## config.mk

```make
export PLATFORM = asap7
export DESIGN_NAME = sc_pair_sched
export DESIGN_NICKNAME = d
export VERILOG_FILES = /design/src/rtl/sc_pair_sched.sv
export SDC_FILE = /design/constraint.sdc
export NUM_CORES = 1
export LEC_CHECK = 0
export ABC_AREA = 1
export CELL_PAD_IN_SITES_DETAIL_PLACEMENT = 0
export CELL_PAD_IN_SITES_GLOBAL_PLACEMENT = 1
export CORE_MARGIN = 3
export CORE_UTILIZATION = 35
export CORNER = WC
export CTS_BUF_LIST = BUFx8_ASAP7_75t_R
export DETAILED_ROUTE_END_ITERATION = 7
export DONT_BUFFER_PORTS = 1
export PLACE_DENSITY = 0.7
export SLEW_MARGIN = 20
export SYNTH_ARGS = -nofsm -noshare
export SYNTH_HDL_FRONTEND = slang
export SYNTH_SLANG_ARGS = --single-unit
```

## constraint.sdc

```tcl
# times in ps, capacitances in fF
create_clock -name clk -period 420 [get_ports clk]
set_input_delay 63 -clock clk [delete_from_list [all_inputs] [get_ports clk]]
set_output_delay 63 -clock clk [all_outputs]
set_load 1 [all_outputs]
```

## src/rtl/sc_pair_sched.sv

```systemverilog
// sc_pair_sched: job scheduler for two stochastic-computing bitstream
// generators that share one set of Sobol direction numbers. A job latches
// the operand pair, holds the generators cleared for one cycle, enables them,
// and counts coincident ones (an AND-based SC multiply) over LEN paired
// samples. The result leaves through a valid/ready port.
module sc_pair_sched #(
   parameter int W       = 6,
   parameter int LEN     = 64,
   parameter int M_WIDTH = 36
) (
   input  logic               clk,
   input  logic               rst,

   input  logic               req_valid,
   output logic               req_ready,
   input  logic [W-1:0]       req_a,
   input  logic [W-1:0]       req_b,
   input  logic [M_WIDTH-1:0] req_m,

   input  logic               abort,

   output logic               gen_en,
   output logic [W-1:0]       gen_num_a,
   output logic [W-1:0]       gen_num_b,
   output logic [M_WIDTH-1:0] gen_m,
   input  logic               gen_valid_a,
   input  logic               gen_seq_a,
   input  logic               gen_valid_b,
   input  logic               gen_seq_b,

   output logic               res_valid,
   input  logic               res_ready,
   output logic [W:0]         res_count,
   output logic               res_aborted,
   output logic               res_err,

   output logic               busy
);

   // Index of the final paired sample. The counters are one bit wider than
   // the operands, so LEN = 2^W fits and the compare is exact, never modular.
   localparam logic [W:0] LAST_IDX = (W+1)'(LEN - 1);

   typedef enum logic [1:0] {
      S_IDLE,
      S_LOAD,
      S_RUN,
      S_DONE
   } state_t;

   state_t     state;
   state_t     state_next;

   logic [W:0] sample_cnt;
   logic [W:0] ones_cnt;
   logic       aborted_flag;
   logic       err_flag;

   logic       paired;
   logic       lone;
   logic       last_sample;
   logic       accept;

   // Sample classification: a pair needs both strobes together; a strobe
   // on only one side is a protocol error and is never counted.
   always_comb begin
      paired      = gen_valid_a & gen_valid_b;
      lone        = gen_valid_a ^ gen_valid_b;
      last_sample = paired && (sample_cnt == LAST_IDX);
      accept      = (state == S_IDLE) && req_valid;
   end

   // State register; reset returns straight to IDLE, which also drops gen_en.
   always_ff @(posedge clk) begin
      if (rst) begin
         state <= S_IDLE;
      end else begin
         state <= state_next;
      end
   end

   // Next-state and status decode. LOAD is a single cycle with the
   // generators disabled so both restart from sequence index 0. A result
   // handshake always returns to IDLE first, so a request can never be
   // accepted in the same cycle the result is taken.
   always_comb begin
      state_next = state;
      req_ready  = 1'b0;
      busy       = 1'b1;
      gen_en     = 1'b0;
      res_valid  = 1'b0;
      case (state)
         S_IDLE: begin
            req_ready = 1'b1;
            busy      = 1'b0;
            if (req_valid) begin
               state_next = S_LOAD;
            end
         end
         S_LOAD: begin
            if (abort) begin
               state_next = S_DONE;
            end else begin
               state_next = S_RUN;
            end
         end
         S_RUN: begin
            gen_en = 1'b1;
            if (abort || last_sample) begin
               state_next = S_DONE;
            end
         end
         S_DONE: begin
            res_valid = 1'b1;
            if (res_ready) begin
               state_next = S_IDLE;
            end
         end
         default: begin
            state_next = S_IDLE;
         end
      endcase
   end

   // Operand capture: the latched operands and direction numbers stay put
   // from one accepted request until the next, independent of job progress.
   always_ff @(posedge clk) begin
      if (rst) begin
         gen_num_a <= '0;
         gen_num_b <= '0;
         gen_m     <= '0;
      end else if (accept) begin
         gen_num_a <= req_a;
         gen_num_b <= req_b;
         gen_m     <= req_m;
      end
   end

   // Job counters and sticky flags. They are cleared on accept and only
   // move during RUN (or LOAD for abort), so they hold steady while DONE
   // waits for the consumer. A pair arriving with abort is still counted.
   always_ff @(posedge clk) begin
      if (rst) begin
         sample_cnt   <= '0;
         ones_cnt     <= '0;
         aborted_flag <= 1'b0;
         err_flag     <= 1'b0;
      end else begin
         case (state)
            S_IDLE: begin
               if (req_valid) begin
                  sample_cnt   <= '0;
                  ones_cnt     <= '0;
                  aborted_flag <= 1'b0;
                  err_flag     <= 1'b0;
               end
            end
            S_LOAD: begin
               if (abort) begin
                  aborted_flag <= 1'b1;
               end
            end
            S_RUN: begin
               if (paired) begin
                  sample_cnt <= sample_cnt + 1'b1;
                  if (gen_seq_a && gen_seq_b) begin
                     ones_cnt <= ones_cnt + 1'b1;
                  end
               end
               if (lone) begin
                  err_flag <= 1'b1;
               end
               if (abort) begin
                  aborted_flag <= 1'b1;
               end
            end
            default: begin
            end
         endcase
      end
   end

   // Result port mirrors the held job registers.
   always_comb begin
      res_count   = ones_cnt;
      res_aborted = aborted_flag;
      res_err     = err_flag;
   end

endmodule

```

==> qor.yml, run 1 <==
outcome: "finished, final reports clean"
cts_buffers: 9
cts_max_level: 3
synth_commonest_cells: "102 x OA21x2, 66 x DFFHQNx1, 63 x INVx1, 17 x NOR2x1, 16 x NAND2x1"
pin_count: 118
dieWidth_um: 17.1
critPathMaxFanout: 7
critPathKind: "reg -> reg"
yosysWarningCount: 1
yosys.cell_types.count: 29
multi_input_area_um2: 19.1
yosysTopAreaCell: "DFFHQNx1"
root_buffer: "BUFx8"
crit_path_start: "state[0]"
synth_seq_cells: 66
crit_end: "res_count[5]"
avgRoutedWirePerCell_um: 2.37
coreArea_um2: 120
hp-class: "in -> reg"
startpoint_type: "flip-flop"
synth_top_area_share: 0.444
max_freq_mhz: 2630
grt_pass1_vias: 2824
syn_nets: 390
grt_start_max_net_pins: 38
die_h_um: 17.1
dieArea_um2: 293
n_fill_cell: 575
rr_worst_depth: 6
slew_headroom: 0.603
firstDrtPassIters: 2
setup_slack_ps: 39.9
syn_inst: 333
fin_skew_ps: 3.83
ff_latch_area_um2: 19.2
p_leak_nw: 593
cts_tree: "done"
clk_pin_slew_ps: 22
syn2layout_area_growth_pct: 15.9
drt_iter0_drc: 25
drc: 0
drive_above_1_share: 0.497
cts.sinks: 66
gp_congestion: 0.493
grt_setup_unrepaired: "false"
dr_total_vias: 2886
diodes: 0
final_nets: 438
endpoint_kind: "flip-flop"
r2r_start: "state[0]"
min_period_ps: 380
avgSynthCellArea_um2: 0.130
ant_nets: 0
critPathRequiredTime_ps: 476
drt-total-wl_um: 1100
r2r_setup_slack_ps: 40
synth_area_um2: 43.3
initial_utilization: 0.362
synth_area_leaders: "DFFHQNx1 44%, OA21x2 24%, INVx1 6.4%"
p_per_area_mw_per_mm2: 8900
worstPathArrival_ps: 436
setup_viol: 0
overflow: 0
irDropWorstVdd_mv: 4.46
tns_ps: 0
place_ws_ps: 34.0
yosysMostFrequentCell: "OA21x2"
seq_area_frac_synth: 0.444
vias_per_cell: 6.19
grtUsageTotal: 0.0452
numPortBuffers: 0
timing.rr.end: "res_count[5]"
hold_violations: 0
fin_util: 0.420
layout_worst_path_cycle_share: 0.905
synthArstFlopShare: 0
cts_resized: 0
max-cap-violations: 0
clock_latency_ps: 75
final_max_slew_viol_count: 0
clockBufferDepth: 2
ys.flop_type: "DFFHQNx1"
worstMarginPinSlew_ps: 127
grt_pass1_wl_um: 1640
dp_hpwl_um: 851
num_rows: 40
-- worst max-delay path, cell delays in order (launching register included) --
cell	delay, ps
DFFHQNx1	125
NAND2x2	57
NOR2x2	28
OAI21x1	46
NOR2x2	40
AO21x1	48
NOR2x2	15
-- kinds of logic after synthesis --
family | Yosys count | synth area share
buffers and inverters | 87 | 0.115
flip-flops | 66 | 0.444
AO/OA/AOI/OAI | 123 | 0.297
AND/OR/NAND/NOR | 55 | 0.136
XOR/XNOR | 2 | 0.00741
-- repair_timing --
action                                  in CTS  in global routing
setup buffers                                0                  0
hold buffers                                49                  0
endpoints found under the hold margin       50                  0
endpoints found under the setup margin       0                  0
-- per-layer routing --
metal | routed length [um] | track usage
M2 | 387 | 0.0840
M3 | 431 | 0.0727
M4 | 166 | 0.0396
M5 | 117 | 0.0307
M6 | 0 | 0
M7 | 0 | 0
-- cell usage in the layout (no fill, tap or decap), drive strengths merged --
cell type / Yosys / layout
AND2: 3 / 3
AND3: 4 / 4
AO21: 4 / 4
AO32: 2 / 2
AOI21: 7 / 7
AOI211: 2 / 2
BUF: 20 / 68
DFFHQN: 66 / 66
INV: 67 / 72
NAND2: 19 / 19
NAND3: 5 / 5
NOR2: 22 / 22
NOR3: 1 / 1
OA21: 102 / 102
OA211: 1 / 1
OAI21: 5 / 5
OR3: 1 / 1
XNOR2: 1 / 1
XOR2: 1 / 1
-- flip-flops by register name, indices dropped and copies added, names as in the netlist --
signal / count
gen_m: 36
res_count: 7
sample_cnt: 7
gen_num_a: 6
gen_num_b: 6
state: 2
res_aborted: 1
res_err: 1
-- worst min path at each step --
stage / start / end / slack [ps] / cells after the start
final: rst / state[0] / 5 / 2
after global routing: rst / state[0] / 1 / 2
after CTS: rst / state[0] / 3 / 2
after detailed placement: rst / state[0] / 56 / 1
after global placement: rst / state[0] / 56 / 1
after floorplan: rst / state[0] / 54 / 1
-- per-stage QoR --
step	instances	hold WS (ps)	power [mW]	instance area [um^2]
after floorplan	333	54.3	0.316	43.3
after global placement	401	56.1	0.325	44.4
after detailed placement	401	55.7	0.325	44.4
after CTS	466	3.46	0.453	50.2
after global routing	466	1.17	0.466	50.2
final	466	4.59	0.447	50.2
-- power breakdown --
group | switching [mW] | internal (mW) | total, mW
clock | 0.0521 | 0.0714 | 0.124
sequential | 0.00778 | 0.186 | 0.194
combinational | 0.0682 | 0.0608 | 0.129
total | 0.128 | 0.318 | 0.447
-- area by class of cell --
cell class                 count  area share
inverter                      67      0.0610
tap                           80      0.0465
timing repair buffer          57      0.0857
sequential                    66       0.383
clock inverter                 5     0.00523
multi-input combinational    180       0.380
clock buffer                  11      0.0383
Note: power is estimated with default switching activity, not from simulation.
==> inputs of run 2 (changes only) <==
Settings changed: CORE_UTILIZATION 35 to 49, PLACE_DENSITY 0.7 to 0.9.
==> qor.yml, run 2 (synthesis results as in run 1) <==
outcome: "finished, final reports clean"  # unchanged
drt_iter0_drc: 92  # was 25
grt_start_max_net_pins: 30  # was 38
final_nets: 439  # was 438
wl_m3_um: 434  # was 431 um
final_max_slew_viol_count: 0  # unchanged
firstDrtPassIters: 3  # was 2
numPortBuffers: 0  # unchanged
dieArea_um2: 237  # was 293 um^2
min_period_ps: 395  # was 380 ps
worstMarginPinSlew_ps: 110  # was 127 ps
grtUsageTotal: 0.0535  # was 0.0452
final_cell_mix: "102 x OA21x2, 66 x DFFHQNx1, 62 x INVx1"  # was 102 x OA21x2, 66 x DFFHQNx1, 65 x INVx1
die_h_um: 15.4  # was 17.1 um
wl_m2_um: 378  # was 387 um
critPathMaxFanout: 29  # was 7
routed-wl-m4_um: 154  # was 166 um
hold_violations: 0  # unchanged
final_common_cell: "OA21x2"  # unchanged
cts_resized: 0  # unchanged
drive_above_1_share: 0.506  # was 0.497
pin_count: 118  # unchanged
drc: 0  # unchanged
worstPathArrival_ps: 449  # was 436 ps
drt-total-wl_um: 1090  # was 1100 um
cts_tree: "done"  # unchanged
critPathRequiredTime_ps: 475  # was 476 ps
largest_reg_flops: 36  # unchanged
p_leak_nw: 595  # was 593 nW
fin_area_um2: 49.9  # was 50.2 um^2
grt_setup_unrepaired: "false"  # unchanged
slew_headroom: 0.655  # was 0.603
dp_hpwl_um: 858  # was 851 um
gp_congestion: 0.506  # was 0.493
critPathKind: "reg -> reg"  # unchanged
syn2layout_area_growth_pct: 15.2  # was 15.9%
max-cap-violations: 0  # unchanged
clk_pin_slew_ps: 23  # was 22 ps
dr_total_vias: 2983  # was 2,886
hp-class: "in -> reg"  # unchanged
max_freq_mhz: 2530  # was 2630 MHz
p_per_area_mw_per_mm2: 9020  # was 8900 mW/mm^2
overflow: 0  # unchanged
setup_viol: 0  # unchanged
clock_latency_ps: 75  # about the same
fin_util: 0.599  # was 0.420
diodes: 0  # unchanged
cts.sinks: 66  # unchanged
dpl_cell_area_um2: 44.1  # was 44.4 um^2
ant_nets: 0  # unchanged
layout_worst_path_cycle_share: 0.939  # was 0.905
irDropWorstVdd_mv: 3.05  # was 4.46 mV
regMostFlops: "gen_m"  # unchanged
cts_max_level: 3  # unchanged
root_buffer: "BUFx8"  # unchanged
vias_per_cell: 6.58  # was 6.19
startpoint_type: "flip-flop"  # unchanged
endpoint_kind: "flip-flop"  # unchanged
coreArea_um2: 83.2  # was 120 um^2
tns_ps: 0  # unchanged
dieWidth_um: 15.4  # was 17.1 um
place_ws_ps: 22.9  # was 34.0 ps
num_rows: 33  # was 40
grt_pass1_wl_um: 1590  # was 1640 um
whs_ps: 7.87  # was 4.59 ps
grt_pass1_vias: 2697  # was 2,824
setup_slack_ps: 25.4  # was 39.9 ps
cts_buffers: 9  # unchanged
clockBufferDepth: 2  # unchanged
fin_skew_ps: 3.92  # was 3.83 ps
avgRoutedWirePerCell_um: 2.41  # was 2.37 um
initial_utilization: 0.520  # was 0.362
## run 2: changes by cell type in the layout (fill, tap and decap cells not counted), sizes merged
| cell | before | now |
|---|---|---|
| INV | 72 | 73 |
## run 2: critical path, stage by stage, from the launching register on
cell	delay [ps]
DFFHQNx1	93
BUFx2	60
AND3x4	59
BUFx3	66
OA21x2	54
OA21x2	32
## run 2: where the power goes
part	leakage, nW	total, mW	internal (mW)	switching (mW)
Sequential	180	0.193	0.186	0.00723
Clock	40.8	0.126	0.0682	0.0575
Combinational	375	0.131	0.0607	0.0700
Total	595	0.450	0.315	0.135
## run 2: cell type report
class                           instances  area (um^2)
Multi-Input combinational cell        180         19.1
Sequential cell                        66         19.2
Clock inverter                          6        0.496
Inverter                               67         3.06
Clock buffer                           10         1.75
Timing Repair Buffer                   58         4.34
Fill cell                             398         33.3
Tap cell                               66         1.92
## run 2: path summary, 6_finish.rpt
path	slack, ps	cells past startpoint	start	to
worst max register to register	25	5	state[0]	gen_num_a[3]
worst max-delay path	25	5	state[0]	gen_num_a[3]
worst min register to register	81	1	sample_cnt[3]	sample_cnt[3]
worst min-delay path	8	2	rst	state[0]
## run 2: layer usage
layer  vias up  global-route usage  part of all wire
M7           -                   0                 0
M6           0                   0                 0
M5           0              0.0372              0.11
M4          84              0.0380              0.14
M3         228              0.0887              0.40
M2        1517               0.103              0.35
M1        1154                   -                 -
## run 2: timing repair
| action | in CTS | in global routing |
|---|---|---|
| hold buffers | 49 | 0 |
| setup buffers | 0 | 0 |
| hold endpoints to repair | 50 | 0 |
## run 2: through the flow
step | instances | power [mW]
global placement | 388 | 0.323
finish | 453 | 0.450
global route | 453 | 0.465
floorplan | 333 | 0.316
CTS | 453 | 0.453
detailed placement | 388 | 0.324
==> inputs of run 3 (changes only) <==
Settings changed: ABC_AREA 1 to unset.
==> qor.yml, run 3 <==
critPathRequiredTime_ps: 357  # was 475 ps
combPwrFrac: 0.172  # was 0.291
pin_count: 118  # unchanged
yosysWarningCount: 1  # unchanged
drc: 0  # unchanged
final_common_cell: "INVx1"  # was OA21x2
grt_pass1_vias: 2544  # was 2,697
setup_viol: 0  # unchanged
ant_nets: 0  # unchanged
yosys.cell_types.count: 27  # was 29
r2r_start: "state[1]"  # was state[0]
cts_buffers: 9  # unchanged
num_rows: 35  # was 33
layout_worst_path_cycle_share: 0.925  # was 0.939
dieArea_um2: 247  # was 237 um^2
overflow: 0  # unchanged
dr_total_vias: 2781  # was 2,983
irDropWorstVdd_mv: 2.46  # was 3.05 mV
diodes: 0  # unchanged
final_cell_mix: "66 x INVx1, 65 x DFFHQNx1, 52 x OA211x2"  # was 102 x OA21x2, 66 x DFFHQNx1, 62 x INVx1
ys.flop_type: "DFFHQNx1"  # unchanged
max-cap-violations: 0  # unchanged
outcome: "finished, final reports clean"  # unchanged
numPortBuffers: 0  # unchanged
yosysTopAreaCell: "DFFHQNx1"  # unchanged
worstPathArrival_ps: 326  # was 449 ps
critPathMaxFanout: 7  # was 29
die_h_um: 15.7  # was 15.4 um
hold_violations: 0  # unchanged
synth_area_um2: 46.4  # was 43.3 um^2
cts.sinks: 66  # unchanged
pwr-share-seq: 0.488  # was 0.429
gp_congestion: 0.509  # was 0.506
startpoint_type: "flip-flop"  # unchanged
synth_comb_area_leader: "compound AO/OA/AOI/OAI gates"  # unchanged
dieWidth_um: 15.7  # was 15.4 um
n_fill_cell: 448  # was 398
drt_iter0_drc: 62  # was 92
place_ws_ps: 24.6  # was 22.9 ps
dp_hpwl_um: 850  # was 858 um
internal_power_uw: 257  # was 315 uW
seq_area_frac_synth: 0.415  # was 0.444
synthArstFlopShare: 0  # unchanged
avgSynthCellArea_um2: 0.123  # was 0.130 um^2
synth_commonest_cells: "67 x INVx1, 66 x DFFHQNx1, 65 x BUFx2, 52 x OA211x2, 50 x OR2x2"  # was 102 x OA21x2, 66 x DFFHQNx1, 63 x INVx1, 17 x NOR2x1, 16 x NAND2x1
tns_ps: 0  # unchanged
netSwitchingPower_uw: 95.9  # was 135 uW
multi_input_area_um2: 18.9  # was 19.1 um^2
coreArea_um2: 91.3  # was 83.2 um^2
fin_skew_ps: 5.22  # was 3.92 ps
syn2layout_area_growth_pct: -0.661  # was 15.2%
largest_reg_flops: 36  # unchanged
hp-class: "in -> reg"  # unchanged
firstDrtPassIters: 3  # unchanged
drt-total-wl_um: 1070  # was 1090 um
p_leak_nw: 529  # was 595 nW
grt_setup_unrepaired: "false"  # unchanged
initial_utilization: 0.507  # was 0.520
ff_latch_area_um2: 19.3  # was 19.2 um^2
final_max_slew_viol_count: 0  # unchanged
synth_area_leaders: "DFFHQNx1 42%, OA211x2 13%, BUFx2 10%"  # was DFFHQNx1 44%, OA21x2 24%, INVx1 6.4%
endpoint_kind: "output pin"  # was flip-flop
p_per_area_mw_per_mm2: 7670  # was 9020 mW/mm^2
slew_headroom: 0.554  # was 0.655
synth_xor_xnor_area_share: 0.00346  # was 0.00741
critPathKind: "reg -> out"  # was reg -> reg
yosys.area_share.simple: 0.186  # was 0.136
yosysMostFrequentCell: "INVx1"  # was OA21x2
min_from: "rst"  # unchanged
min_period_ps: 389  # was 395 ps
synth_top_area_share: 0.415  # was 0.444
whs_ps: 4.10  # was 7.87 ps
worstMarginPinSlew_ps: 143  # was 110 ps
post_cts.repair.setup_buffers: 0  # unchanged
grt_start_max_net_pins: 32  # was 30
clockBufferDepth: 2  # unchanged
synthAdderAreaFrac: 0  # unchanged
vias_per_cell: 6.88  # was 6.58
syn_nets: 434  # was 390
grtUsageTotal: 0.0506  # was 0.0535
final_nets: 386  # was 439
setup_slack_ps: 31.4  # was 25.4 ps
clk_pin_slew_ps: 24  # was 23 ps
crit_path_start: "state[0]"  # unchanged
drive_above_1_share: 0.458  # was 0.506
cts_max_level: 3  # unchanged
synth_compound_area_frac: 0.218  # was 0.297
root_buffer: "BUFx8"  # unchanged
avgRoutedWirePerCell_um: 2.65  # was 2.41 um
synth_seq_cells: 66  # unchanged
switching_share: 0.272  # was 0.299
p_clk_frac: 0.340  # was 0.280
fin_util: 0.504  # was 0.599
grt_pass1_wl_um: 1530  # was 1590 um
max_freq_mhz: 2570  # was 2530 MHz
cts_tree: "done"  # unchanged
clock_latency_ps: 76  # was 75 ps
regMostFlops: "gen_m"  # unchanged
syn_inst: 377  # was 333
run 3: cell types whose count changed in the layout (fill, tap and decap cells not counted), sizes merged, moves of 8 or more:
cell,previous run,this run
BUF,68,20
NAND2,19,4
OR3,1,9
OA21,102,5
OR2,0,50
NOR2,22,6
OA211,1,52
run 3: final cells by class:
class                      count  area share
timing repair buffer          11      0.0174
tap                           70      0.0443
clock buffer                   9      0.0342
inverter                      67      0.0640
multi-input combinational    174       0.410
sequential                    66       0.418
clock inverter                 7      0.0117
run 3: power by group through the flow:
stage | logic [mW] | clock network (mW) | registers, mW
floorplan | 0.0684 | 0 | 0.176
global placement | 0.0608 | 0 | 0.177
detailed placement | 0.0615 | 0 | 0.177
CTS | 0.0621 | 0.123 | 0.172
global route | 0.0653 | 0.127 | 0.173
finish | 0.0606 | 0.120 | 0.172
run 3: worst paths after layout:
| kind | endpoint | slack (ps) | cells after the start |
|---|---|---|---|
| max reg2reg | sample_cnt[6] | 38 | 4 |
| min | state[1] | 4 | 2 |
| min reg2reg | res_aborted | 110 | 2 |
| max | busy | 31 | 3 |
run 3: metrics by stage:
step | instances | total power [mW] | area (um^2)
after detailed placement | 385 | 0.239 | 43.7
after global routing | 404 | 0.365 | 46.0
after global placement | 385 | 0.238 | 43.7
after CTS | 404 | 0.357 | 46.0
final | 404 | 0.353 | 46.0
after floorplan | 377 | 0.244 | 46.3
run 3: cell families after synthesis:
| family | after synthesis |
|---|---|
| AOI/OAI and AO/OA | 79 |
| xor gates and xnor gates | 1 |
| buffers and inverters | 137 |
| DFF | 66 |
| and+or+nand+nor | 94 |
run 3: worst max-delay path: stages (launching register included):
cell and delay (ps):
DFFHQNx1 119, BUFx2 58, AND2x2 48, INVx1 23
run 3: repair_timing:
action,CTS,global route
endpoints found under the setup margin,0,1
hold endpoints to repair,2,0
resized for setup,0,1
hold buffers,3,0
run 3: metal layers:
layer  global-route usage  wire (um)  vias up  share of wire
M2                 0.0996        379     1429           0.35
M5                 0.0311        106        2          0.099
M1                      -          -     1081              -
M6                      0          0        0              0
M7                      0          0        -              0
M3                 0.0791        399      201           0.37
M4                 0.0437        184       68           0.17
